File: src/rtl/dmem_lsu_pkg.sv
// Shared definitions for the byte-lane data memory load/store unit.
// RV32 funct3 size codes, FSM encoding and lane-address width helper.
package dmem_lsu_pkg;

  localparam logic [2:0] F3_LB  = 3'b000;
  localparam logic [2:0] F3_LH  = 3'b001;
  localparam logic [2:0] F3_LW  = 3'b010;
  localparam logic [2:0] F3_LBU = 3'b100;
  localparam logic [2:0] F3_LHU = 3'b101;
  localparam logic [2:0] F3_SB  = 3'b000;
  localparam logic [2:0] F3_SH  = 3'b001;
  localparam logic [2:0] F3_SW  = 3'b010;

  typedef enum logic [1:0] {
    ST_IDLE   = 2'd0,
    ST_RSP_LD = 2'd1,
    ST_RSP_ST = 2'd2,
    ST_RSP_ER = 2'd3
  } state_e;

  // Each bank holds one byte per word, so it is addressed by the word index.
  function automatic int lane_aw(input int addr_width);
    return addr_width - 2;
  endfunction

endpackage

File: src/rtl/dmem_load_align.sv
// Rotates the four bank bytes so access byte 0 lands in bits 7:0, then extends.
// Purely combinational; no state, no handshake.
module dmem_load_align
  import dmem_lsu_pkg::*;
(
  input  logic [31:0] raw,
  input  logic [1:0]  off,
  input  logic [2:0]  funct3,
  output logic [31:0] result
);

  logic [4:0]  sh_r;
  logic [5:0]  sh_l;
  logic [31:0] rot;

  assign sh_r = {off, 3'b000};
  assign sh_l = 6'd32 - {1'b0, sh_r};
  // A left shift by 32 yields zero, so off=0 degenerates to a plain copy.
  assign rot  = (raw >> sh_r) | (raw << sh_l);

  always_comb begin
    result = '0;
    case (funct3)
      F3_LB:   result = {{24{rot[7]}}, rot[7:0]};
      F3_LH:   result = {{16{rot[15]}}, rot[15:0]};
      F3_LW:   result = rot;
      F3_LBU:  result = {24'd0, rot[7:0]};
      F3_LHU:  result = {16'd0, rot[15:0]};
      default: result = '0;
    endcase
  end

endmodule

File: src/rtl/dmem_lsu.sv
// Load/store initiator for four byte-lane BRAM banks; one request in flight.
// Response one cycle after accept; a held response blocks new requests unless consumed.
module dmem_lsu
  import dmem_lsu_pkg::*;
#(
  parameter int ADDR_WIDTH = 8
) (
  input  logic                        CLK,
  input  logic                        RST_N,
  input  logic                        REQ_VALID,
  output logic                        REQ_READY,
  input  logic                        REQ_WE,
  input  logic [2:0]                  REQ_FUNCT3,
  input  logic [ADDR_WIDTH-1:0]       REQ_ADDR,
  input  logic [31:0]                 REQ_WDATA,
  output logic                        RSP_VALID,
  input  logic                        RSP_READY,
  output logic [31:0]                 RSP_RDATA,
  output logic                        RSP_ERR,
  output logic [4*(ADDR_WIDTH-2)-1:0] BANK_WADDR,
  output logic [4*(ADDR_WIDTH-2)-1:0] BANK_RADDR,
  output logic [3:0]                  BANK_WE,
  output logic [3:0]                  BANK_RE,
  output logic [31:0]                 BANK_DIN,
  input  logic [31:0]                 BANK_DOUT
);

  localparam int LAW = lane_aw(ADDR_WIDTH);
  localparam logic [LAW-1:0] LAST_W = '1;

  state_e         state_q, state_d;
  logic [1:0]     off_q;
  logic [2:0]     f3_q;
  logic [LAW-1:0] w, w_nx;
  logic [1:0]     off;
  logic [2:0]     size;
  logic           legal, err, accept, consume;
  logic [31:0]    ld_data;

  assign w    = REQ_ADDR[ADDR_WIDTH-1:2];
  assign off  = REQ_ADDR[1:0];
  assign w_nx = w + LAW'(1);

  always_comb begin
    size = 3'd0;
    case (REQ_FUNCT3[1:0])
      2'b00:   size = 3'd1;
      2'b01:   size = 3'd2;
      2'b10:   size = 3'd4;
      default: size = 3'd0;
    endcase
  end

  always_comb begin
    legal = 1'b0;
    if (REQ_WE)
      legal = (REQ_FUNCT3 == F3_SB) || (REQ_FUNCT3 == F3_SH) || (REQ_FUNCT3 == F3_SW);
    else
      legal = (REQ_FUNCT3 == F3_LB) || (REQ_FUNCT3 == F3_LH) || (REQ_FUNCT3 == F3_LW) ||
              (REQ_FUNCT3 == F3_LBU) || (REQ_FUNCT3 == F3_LHU);
  end

  // The last word has no successor: a crossing access there is rejected, not wrapped.
  assign err = !legal || ((w == LAST_W) && (({1'b0, off} + size) > 3'd4));

  assign RSP_VALID = (state_q != ST_IDLE);
  assign consume   = RSP_VALID && RSP_READY;
  // Gating with RST_N keeps enables dead on an edge that coincides with reset.
  assign REQ_READY = RST_N && ((state_q == ST_IDLE) || consume);
  assign accept    = REQ_VALID && REQ_READY;

  always_comb begin
    logic [1:0] k;
    logic       used;
    BANK_WADDR = '0;
    BANK_RADDR = '0;
    BANK_WE    = '0;
    BANK_RE    = '0;
    BANK_DIN   = '0;
    k          = '0;
    used       = 1'b0;
    for (int l = 0; l < 4; l++) begin
      k    = 2'(l) - off;
      used = ({1'b0, k} < size);
      // Lanes below the offset hold the bytes that spilled into the next word.
      BANK_RADDR[l*LAW +: LAW] = (used && (2'(l) < off)) ? w_nx : w;
      BANK_WADDR[l*LAW +: LAW] = (used && (2'(l) < off)) ? w_nx : w;
      BANK_DIN[l*8 +: 8]       = used ? REQ_WDATA[{k, 3'b000} +: 8] : 8'd0;
      BANK_WE[l]               = accept && !err && REQ_WE && used;
      BANK_RE[l]               = accept && !err && !REQ_WE && used;
    end
  end

  always_comb begin
    state_d = state_q;
    if (accept) begin
      if (err)         state_d = ST_RSP_ER;
      else if (REQ_WE) state_d = ST_RSP_ST;
      else             state_d = ST_RSP_LD;
    end else if (consume) begin
      state_d = ST_IDLE;
    end
  end

  always_ff @(posedge CLK or negedge RST_N) begin
    if (!RST_N) begin
      state_q <= ST_IDLE;
      off_q   <= 2'd0;
      f3_q    <= 3'd0;
    end else begin
      state_q <= state_d;
      if (accept && !err && !REQ_WE) begin
        off_q <= off;
        f3_q  <= REQ_FUNCT3;
      end
    end
  end

  dmem_load_align u_align (
    .raw    (BANK_DOUT),
    .off    (off_q),
    .funct3 (f3_q),
    .result (ld_data)
  );

  assign RSP_RDATA = (state_q == ST_RSP_LD) ? ld_data : 32'd0;
  assign RSP_ERR   = (state_q == ST_RSP_ER);

endmodule

File: config.mk
export PLATFORM = asap7
export DESIGN_NAME = dmem_lsu
export DESIGN_NICKNAME = d
export VERILOG_FILES = /design/src/rtl/dmem_lsu_pkg.sv /design/src/rtl/dmem_load_align.sv /design/src/rtl/dmem_lsu.sv
export SDC_FILE = /design/constraint.sdc
export NUM_CORES = 1
export LEC_CHECK = 0
export ABC_AREA = 0
export CAP_MARGIN = 40
export CORE_MARGIN = 3
export CORE_UTILIZATION = 50
export CORNER = WC
export DETAILED_ROUTE_END_ITERATION = 10
export DONT_BUFFER_PORTS = 1
export PLACE_DENSITY = 0.78
export SYNTH_ARGS = -nofsm -noshare
export SYNTH_HDL_FRONTEND = slang
export SYNTH_SLANG_ARGS = --single-unit
File: constraint.sdc
# times in ps, capacitances in fF
create_clock -name CLK -period 1050 [get_ports CLK]
set_input_delay 210 -clock CLK [delete_from_list [all_inputs] [get_ports CLK]]
set_output_delay 210 -clock CLK [all_outputs]
set_load 2 [all_outputs]
==> impl_metrics.json, run 1 <==
{
  "ir_worst_vdd_v": 0.000699,
  "tritoncts": "done",
  "clk_latency_ps": 54,
  "die_y_um": 16.4,
  "drc": 0,
  "areaGrowthSynthToFinish_pct": -9.18,
  "cts_setup_buffers": 0,
  "cp_max_fo": 33,
  "syn_area_per_cell_sq_um": 0.0952,
  "clkTransAtPathRegs_ps": 23,
  "holdPathEnd": "f3_q[2]",
  "r2r-end": "off_q[1]",
  "io_pins": 203,
  "m4WireLength_um": 338,
  "port_buffers": 0,
  "setup_viol": 0,
  "cts_hold_buf": 0,
  "vias": 4407,
  "nFillCells": 576,
  "synth_top_cell_area_share_pct": 13.5,
  "drt_iter0_markers": 217,
  "crit_required_ps": 840,
  "synth_top_area_cell": "AND2x2",
  "fin_setup_tns_ps": 0,
  "ant_nets": 0,
  "firstDrtPassIters": 3,
  "cap_violations": 0,
  "finalCritPeriodShare_pct": 78.2,
  "grt_max_degree": 72,
  "hold_path_class": "flop to flop",
  "status": "completed",
  "hold_slack_ps": 120,
  "grt_overflow_total": 0,
  "synthCells": 572,
  "synth_area_leaders": "AND2x2 13%, BUFx2 12%, OA211x2 12%",
  "cts_resized": 0,
  "worstSetupEndpointType": "output pin",
  "h-tree-depth": 1,
  "synthAdderAreaFrac_pct": 0,
  "fin_util_pct": 47.7,
  "die_x_um": 16.4,
  "synth_compound_area_share_pct": 36.3,
  "leakagePower_nw": 563,
  "ys_seq_area_share_pct": 4.87,
  "start_kind": "flop",
  "start_util_pct": 52.6,
  "grt_pass1_vias": 4040,
  "synthFlopType": "DFFASRHQNx1",
  "yosys_warnings": 1,
  "placed_cell_area_sq_um": 49.2,
  "m2_usage_pct": 10.8,
  "multi_input_area_sq_um": 42.2,
  "rr_startpoint": "off_q[1]",
  "gp_congestion": 0.566,
  "synthArstFlopShare_pct": 100,
  "synth_cell_types": 29,
  "synthSimpleGateAreaFrac_pct": 35.8,
  "period_minus_slack_ps": 821,
  "dieArea_sq_um": 270,
  "fin_area_sq_um": 49.5,
  "hold_depth": 2,
  "via_per_inst": 7.95,
  "finClkSkew_ps": 3.20,
  "path_class": "flop to output pin",
  "clk_path_buf_depth": 2,
  "grtUsagem3_pct": 12.1,
  "min_from": "f3_q[2]",
  "grt_pass1_wl_um": 2340,
  "antenna_cells": 0,
  "final_layout_size_suffix_gt1_share_pct": 54.2,
  "yosysMostFrequentCell": "BUFx2",
  "clock_tree.root_cell": "BUFx2",
  "nets": 561,
  "grtUsageTotal_pct": 6.87,
  "slew_viol_final": 0,
  "wl_per_cell_um": 2.99,
  "placementRows": 37,
  "seq_area_sq_um": 2.65,
  "worst_slew_pin_slew_ps": 271,
  "grt_use_m4_pct": 6.67,
  "wirelength_m2_um": 424,
  "synth_area_sq_um": 54.5,
  "synth_comb_area_leader": "compound AO/OA/AOI/OAI gates",
  "core_area_sq_um": 104,
  "numCtsBuffers": 3,
  "pwr_density_cell_nw_per_um2": 1730,
  "maxSlewHeadroom_pct": 15.3,
  "wl_m3_um": 669,
  "ys_seq_elements": 7,
  "fmax_mhz": 1220,
  "worstPathArrival_ps": 611,
  "routed_wl_um": 1650,
  "grt.busiest_layer": "M3",
  "dpl.hpwl_um": 1400,
  "rr_worst_depth": 4,
  "ys_top_cells_by_count": "92 x BUFx2, 84 x AND2x2, 60 x NAND2x1, 56 x OA211x2, 50 x AO21x1",
  "hold_viol": 0,
  "rrSetupSlack_ps": 654,
  "rsz0062_at_grt": "false",
  "clock-sinks": 7,
  "synth_xor_area_share_pct": 5.30
}
-- power breakdown --
part,switching [W],total [W],leakage (nW),internal [W]
Clock,0.00000220,0.00000518,3.77,0.00000298
Sequential,0.00000180,0.00000878,16.2,0.00000697
Combinational,0.0000374,0.0000715,543,0.0000336
Total,0.0000414,0.0000854,563,0.0000435
-- metrics by stage --
step	power, W	cells	worst slack [ps]
4_1_cts	0.0000858	554	230
3_5_place_dp	0.0000806	550	293
6_report	0.0000854	554	229
5_1_grt	0.0000898	554	200
3_3_place_gp	0.0000794	550	307
2_1_floorplan	0.0000835	578	352
-- cells in the final DEF, fill, tap and decap left out, types with 4 or more instances in the layout --
cell	count
AND4x1	4
TIEHIx1	7
AOI21x1	26
INVx1	33
OR2x2	33
BUFx2	6
AND3x1	14
OA211x2	56
AO21x2	6
AO21x1	50
INVx2	4
XNOR2x2	5
AND2x2	84
DFFASRHQNx1	7
OA21x2	49
XOR2x2	13
NAND2x1	60
NOR2x1	14
-- area by class of cell --
cell class | instances | share of cell area [%]
repair buffers | 2 | 0.295
clock buffers | 4 | 0.590
inverters | 38 | 3.54
multi-input cells | 422 | 85.2
tie cells | 7 | 0.619
flip-flops and latches | 7 | 5.37
well taps | 74 | 4.36
-- routing by layer --
metal / share of wire (%) / vias up
M1: - / 1658
M3: 40 / 376
M2: 26 / 2203
M7: 0 / -
M5: 13 / 0
M6: 0 / 0
M4: 20 / 170
-- worst max path at each step --
stage | startpoint | end | slack [ps] | cells past startpoint
2_1_floorplan | REQ_ADDR[1] | BANK_WADDR[15] | 352 | 7
3_3_place_gp | off_q[1] | RSP_RDATA[30] | 307 | 6
3_5_place_dp | off_q[1] | RSP_RDATA[27] | 293 | 6
4_1_cts | off_q[1] | RSP_RDATA[27] | 230 | 6
5_1_grt | off_q[1] | RSP_RDATA[17] | 200 | 6
6_report | off_q[1] | RSP_RDATA[27] | 229 | 6
-- flip-flops by register name, summed over array words and instances, names as in the netlist --
name	cells
state_q	2
f3_q	3
off_q	2
-- cell families after synthesis --
group,after synthesis
buffers and inverters,142
xor gates and xnor gates,18
and+or+nand+nor,215
DFF,7
AOI/OAI and AO/OA,189
other,1
-- critical path, cell delays in order (launching register included) --
cell and delay [ps]:
DFFASRHQNx1 86, BUFx2 79, INVx2 118, AOI21x1 65
NAND3x1 46, AND5x2 99, OA21x2 57
Power figures use the tool's default switching activity.
==> inputs of run 2 (changes only) <==
PLACE_DENSITY = 0.8   (was 0.78)
clock period = 750 ps   (was 1050 ps; I/O delays follow)
==> run 2 against run 1 <==
Against the previous run: critical path depth unchanged; routed wire length down 0.30%; sequential share of layout area about the same; clock power up 41%; worst setup slack worse by 140 ps; via count down 0.95%; flip-flop and latch count unchanged; first-iteration DRC count down 0.92%; critical endpoint is now RSP_RDATA[21]; largest cell class unchanged.
==> impl_metrics.json, run 2 (synthesis gave the netlist of run 1 again) <==
{
  "status": "completed",
  "h-tree-depth": 1,
  "fmax_mhz": 1520,
  "worst_slack_ps": 90.7,
  "clk_latency_ps": 54,
  "tritoncts": "done",
  "top_regs": "f3_q: 3 flops, off_q: 2 flops, state_q: 2 flops",
  "dpl.hpwl_um": 1420,
  "fin_setup_tns_ps": 0,
  "grt_pass1_wl_um": 2330,
  "cap_violations": 0,
  "wl_per_cell_um": 2.96,
  "cts_hold_buf": 0,
  "worst_slew_pin_slew_ps": 246,
  "port_buffers": 0,
  "cts_setup_buffers": 0,
  "maxSlewHeadroom_pct": 23.3,
  "firstDrtPassIters": 3,
  "crit_required_ps": 600,
  "cp_max_fo": 32,
  "finClkSkew_ps": 2.29,
  "start_kind": "flop",
  "path_class": "flop to output pin",
  "fin_util_pct": 48.0,
  "drc": 0,
  "grt_pass1_vias": 3963,
  "fin_area_sq_um": 49.7,
  "numCtsBuffers": 3,
  "vias": 4365,
  "placed_cell_area_sq_um": 49.4,
  "period_minus_slack_ps": 659,
  "layout_common_cells": "84 x AND2x2, 60 x NAND2x1, 56 x OA211x2, 50 x AO21x1, 49 x OA21x2",
  "rr_worst_depth": 5,
  "die_x_um": 16.4,
  "clk_path_buf_depth": 2,
  "ir_worst_vdd_v": 0.00126,
  "core_area_sq_um": 104,
  "setup_viol": 0,
  "start_util_pct": 52.6,
  "hold_path_class": "input port to async pin",
  "ant_nets": 0,
  "pwr_density_cell_nw_per_um2": 2420,
  "hold_viol": 0,
  "gp_congestion": 0.575,
  "slew_viol_final": 0,
  "rr_startpoint": "state_q[1]",
  "cts_resized": 0,
  "critPathLaunch": "off_q[1]",
  "clock-sinks": 7,
  "worstPathArrival_ps": 509,
  "clkTransAtPathRegs_ps": 23,
  "placementRows": 37,
  "final_common_cell": "AND2x2",
  "grt_overflow_total": 0,
  "via_per_inst": 7.84,
  "nets": 564,
  "grt_max_degree": 72,
  "finalCritPeriodShare_pct": 87.9,
  "largest_reg_flops": 3,
  "largest-register": "f3_q",
  "nFillCells": 560,
  "drt_iter0_markers": 215,
  "clock_tree.root_cell": "BUFx2",
  "final_layout_size_suffix_gt1_share_pct": 54.5,
  "leakagePower_nw": 567,
  "areaGrowthSynthToFinish_pct": -8.78,
  "antenna_cells": 0,
  "io_pins": 203,
  "rsz0062_at_grt": "false",
  "dieArea_sq_um": 270,
  "grtUsageTotal_pct": 6.87,
  "routed_wl_um": 1650,
  "dp_slack_ps": 153,
  "die_y_um": 16.4,
  "worstSetupEndpointType": "output pin"
}
run 2: changes by cell type in the layout (fill, tap and decap cells not counted), sizes merged:
cell  previous run  this run
BUF              6         9
run 2: worst max-delay path, stage by stage (launching register included):
cell and delay [ps]:
DFFASRHQNx1 93, BUFx2 89, AND2x2 52, AOI21x1 25, NAND3x1 42, AND5x2 94, OA21x2 56
run 2: routing by layer:
layer | wire (um) | track usage [%] | vias up
M6 | 0 | 0 | 0
M4 | 345 | 7.15 | 158
M2 | 428 | 10.4 | 2198
M3 | 677 | 12.5 | 345
M5 | 199 | 4.26 | 0
M7 | 0 | 0 | -
M1 | - | - | 1664
run 2: cell type report:
| type | count | area, sq um | share of cell area (%) |
|---|---|---|---|
| timing repair buffer | 5 | 0.365 | 0.734 |
| tap | 74 | 2.16 | 4.34 |
| tie | 7 | 0.306 | 0.616 |
| clock buffer | 4 | 0.292 | 0.587 |
| multi-input combinational | 422 | 42.2 | 84.9 |
| sequential | 7 | 2.65 | 5.34 |
| inverter | 38 | 1.75 | 3.52 |
run 2: final timing paths:
check                                endpoint  slack (ps)
min in group CLK                      f3_q[2]         104
worst min-delay path                 off_q[1]          60
worst min register to register        f3_q[2]         122
worst max-delay path            RSP_RDATA[21]          91
max in group asynchronous             f3_q[2]         670
worst max register to register        f3_q[0]         359
run 2: through the flow:
step,instances,hold WS [ps],power (W)
6_report,557,60.4,0.000120
5_1_grt,557,56.7,0.000126
4_1_cts,557,60.4,0.000121
3_5_place_dp,553,121,0.000113
3_3_place_gp,553,122,0.000111
2_1_floorplan,578,114,0.000117
run 2: report_power, final:
| part | internal [W] | leakage, nW | switching (W) |
|---|---|---|---|
| Clock | 0.00000417 | 3.77 | 0.00000313 |
| Sequential | 0.00000975 | 16.2 | 0.00000330 |
| Combinational | 0.0000472 | 547 | 0.0000522 |
| Total | 0.0000611 | 567 | 0.0000587 |
==> inputs of run 3 (changes only) <==
ABC_AREA = 1   (was 0)
==> run 3 against run 2 <==
Against the previous run: register-to-register slack worse by 51 ps; combinational power increased by 31%; largest cell class unchanged; first-iteration DRC count down 52%; clock-buffer cell count unchanged.
==> impl_metrics.json, run 3 <==
{
  "drc": 0,
  "gp_congestion": 0.574,
  "finalCritPeriodShare_pct": 90.9,
  "finClkSkew_ps": 4.50,
  "nets": 588,
  "dpl.hpwl_um": 1430,
  "syn_area_per_cell_sq_um": 0.0984,
  "path_class": "flop to output pin",
  "clkTransAtPathRegs_ps": 25,
  "largest-register": "f3_q",
  "worstPathArrival_ps": 532,
  "crit_required_ps": 600,
  "wl_per_cell_um": 2.82,
  "clk_latency_ps": 55,
  "rsz0062_at_grt": "false",
  "maxSlewHeadroom_pct": 26.8,
  "worst_slew_pin_slew_ps": 234,
  "ys_top_cells_by_count": "101 x AND2x2, 71 x AOI21x1, 62 x BUFx2, 60 x AO21x1, 57 x NAND2x1",
  "layout_common_cells": "101 x AND2x2, 71 x AOI21x1, 60 x AO21x1, 57 x NAND2x1, 40 x OA21x2",
  "slew_viol_final": 0,
  "die_x_um": 16.5,
  "fin_util_pct": 49.3,
  "leakagePower_nw": 576,
  "placementRows": 38,
  "grtUsageTotal_pct": 6.77,
  "multi_input_area_sq_um": 44.4,
  "synthAdderAreaFrac_pct": 0,
  "final_common_cell": "AND2x2",
  "via_per_inst": 7.63,
  "grt_pass1_wl_um": 2400,
  "largest_reg_flops": 3,
  "synthCells": 565,
  "clock_tree.root_cell": "BUFx2",
  "m4WireLength_um": 407,
  "synth_top_cell_area_share_pct": 15.9,
  "wl_m3_um": 665,
  "seq_area_sq_um": 2.65,
  "synth_compound_area_share_pct": 42.0,
  "top_regs": "f3_q: 3 flops, off_q: 2 flops, state_q: 2 flops",
  "grt_overflow_total": 0,
  "h-tree-depth": 1,
  "synth_top_area_cell": "AND2x2",
  "antenna_cells": 0,
  "core_area_sq_um": 107,
  "synth_xor_area_share_pct": 2.88,
  "cts_setup_buffers": 0,
  "ys_seq_area_share_pct": 4.77,
  "hold_viol": 0,
  "areaGrowthSynthToFinish_pct": -4.80,
  "synthSimpleGateAreaFrac_pct": 35.1,
  "pwr_density_cell_nw_per_um2": 2930,
  "nFillCells": 595,
  "grt_max_degree": 41,
  "worstSetupEndpointType": "output pin",
  "wirelength_m2_um": 460,
  "status": "completed",
  "fmax_mhz": 1470,
  "drt_iter0_markers": 103,
  "yosysMostFrequentCell": "AND2x2",
  "cts_hold_buf": 0,
  "ant_nets": 0,
  "io_pins": 203,
  "hold_path_class": "input port to async pin",
  "fin_setup_tns_ps": 0,
  "synth_area_sq_um": 55.6,
  "synth_area_leaders": "AND2x2 16%, AOI21x1 15%, AO21x1 9.4%",
  "synth_cell_types": 35,
  "clk_path_buf_depth": 2,
  "synthArstFlopShare_pct": 100,
  "setup_viol": 0,
  "port_buffers": 0,
  "synth_comb_area_leader": "compound AO/OA/AOI/OAI gates",
  "firstDrtPassIters": 4,
  "numCtsBuffers": 3,
  "dieArea_sq_um": 274,
  "cts_resized": 0,
  "grt_pass1_vias": 4196,
  "die_y_um": 16.5,
  "start_kind": "flop",
  "final_layout_size_suffix_gt1_share_pct": 39.6,
  "routed_wl_um": 1640,
  "synthFlopType": "DFFASRHQNx1",
  "ys_seq_elements": 7,
  "ir_worst_vdd_v": 0.00126,
  "cap_violations": 0,
  "cp_max_fo": 25,
  "tritoncts": "done",
  "start_util_pct": 51.7,
  "period_minus_slack_ps": 682,
  "hold_slack_ps": 58.9,
  "clock-sinks": 7,
  "vias": 4447,
  "yosys_warnings": 1
}
==> run 3: cell types whose count changed after synthesis, sizes merged, moves of 18 or more <==
cell	delta
OR2	-33
OAI21	+31
AND2	+18
BUF	-26
AOI21	+45
OA211	-47
==> run 3: final cells by class <==
cell class	count	area share [%]
Sequential cell	7	5.01
Clock buffer	4	0.799
Tie cell	7	0.578
Multi-Input combinational cell	437	83.9
Inverter	42	3.97
Tap cell	76	4.19
Timing Repair Buffer	10	1.51
==> run 3: worst max-delay path: stages (launching register included) <==
cell and delay (ps):
DFFASRHQNx1 161, INVx8 62, NAND2x1 36, AO21x2 41, AOI21x1 17, AOI21x1 20, BUFx2 82, AOI21x1 53
==> run 3: through the flow <==
| step | total power, W | cells | area, sq um | setup slack [ps] |
|---|---|---|---|---|
| after floorplan | 0.000143 | 571 | 55.9 | 165 |
| after global placement | 0.000142 | 578 | 52.4 | 98.2 |
| after detailed placement | 0.000145 | 578 | 52.4 | 87.0 |
| after CTS | 0.000155 | 582 | 52.8 | 65.6 |
| after global routing | 0.000162 | 583 | 52.9 | 39.4 |
| final | 0.000155 | 583 | 52.9 | 68.1 |
==> run 3: power breakdown <==
| group | total, W | leakage [nW] | internal [W] | switching, W |
|---|---|---|---|---|
| combinational | 0.000131 | 554 | 0.0000530 | 0.0000777 |
| clock | 0.0000107 | 7.07 | 0.00000750 | 0.00000317 |
| sequential | 0.0000129 | 15.7 | 0.00000975 | 0.00000318 |
| total | 0.000155 | 576 | 0.0000703 | 0.0000840 |
==> run 3: routing by layer <==
metal,global-route usage (%),vias to the layer above
M1,-,1702
M2,11.2,2240
M3,11.8,381
M4,8.07,122
M5,2.65,2
M6,0,0
M7,0,-
==> run 3: path summary, 6_finish.rpt <==
check	start	end	slack, ps	cells after the start
setup / recovery	off_q[0]	RSP_RDATA[31]	68	7
hold / removal	RST_N	state_q[1]	59	0
setup reg to reg	state_q[0]	off_q[1]	308	7
hold reg to reg	f3_q[2]	f3_q[2]	120	3
max in group asynchronous	RST_N	off_q[1]	670	0
min in group CLK	REQ_FUNCT3[2]	f3_q[2]	99	2
==> run 3: cell families after synthesis <==
family                 Yosys count
AO/OA/AOI/OAI                  219
AND/OR/NAND/NOR                208
buffers and inverters          120
XOR/XNOR                        10
flip-flops                       7
other                            1
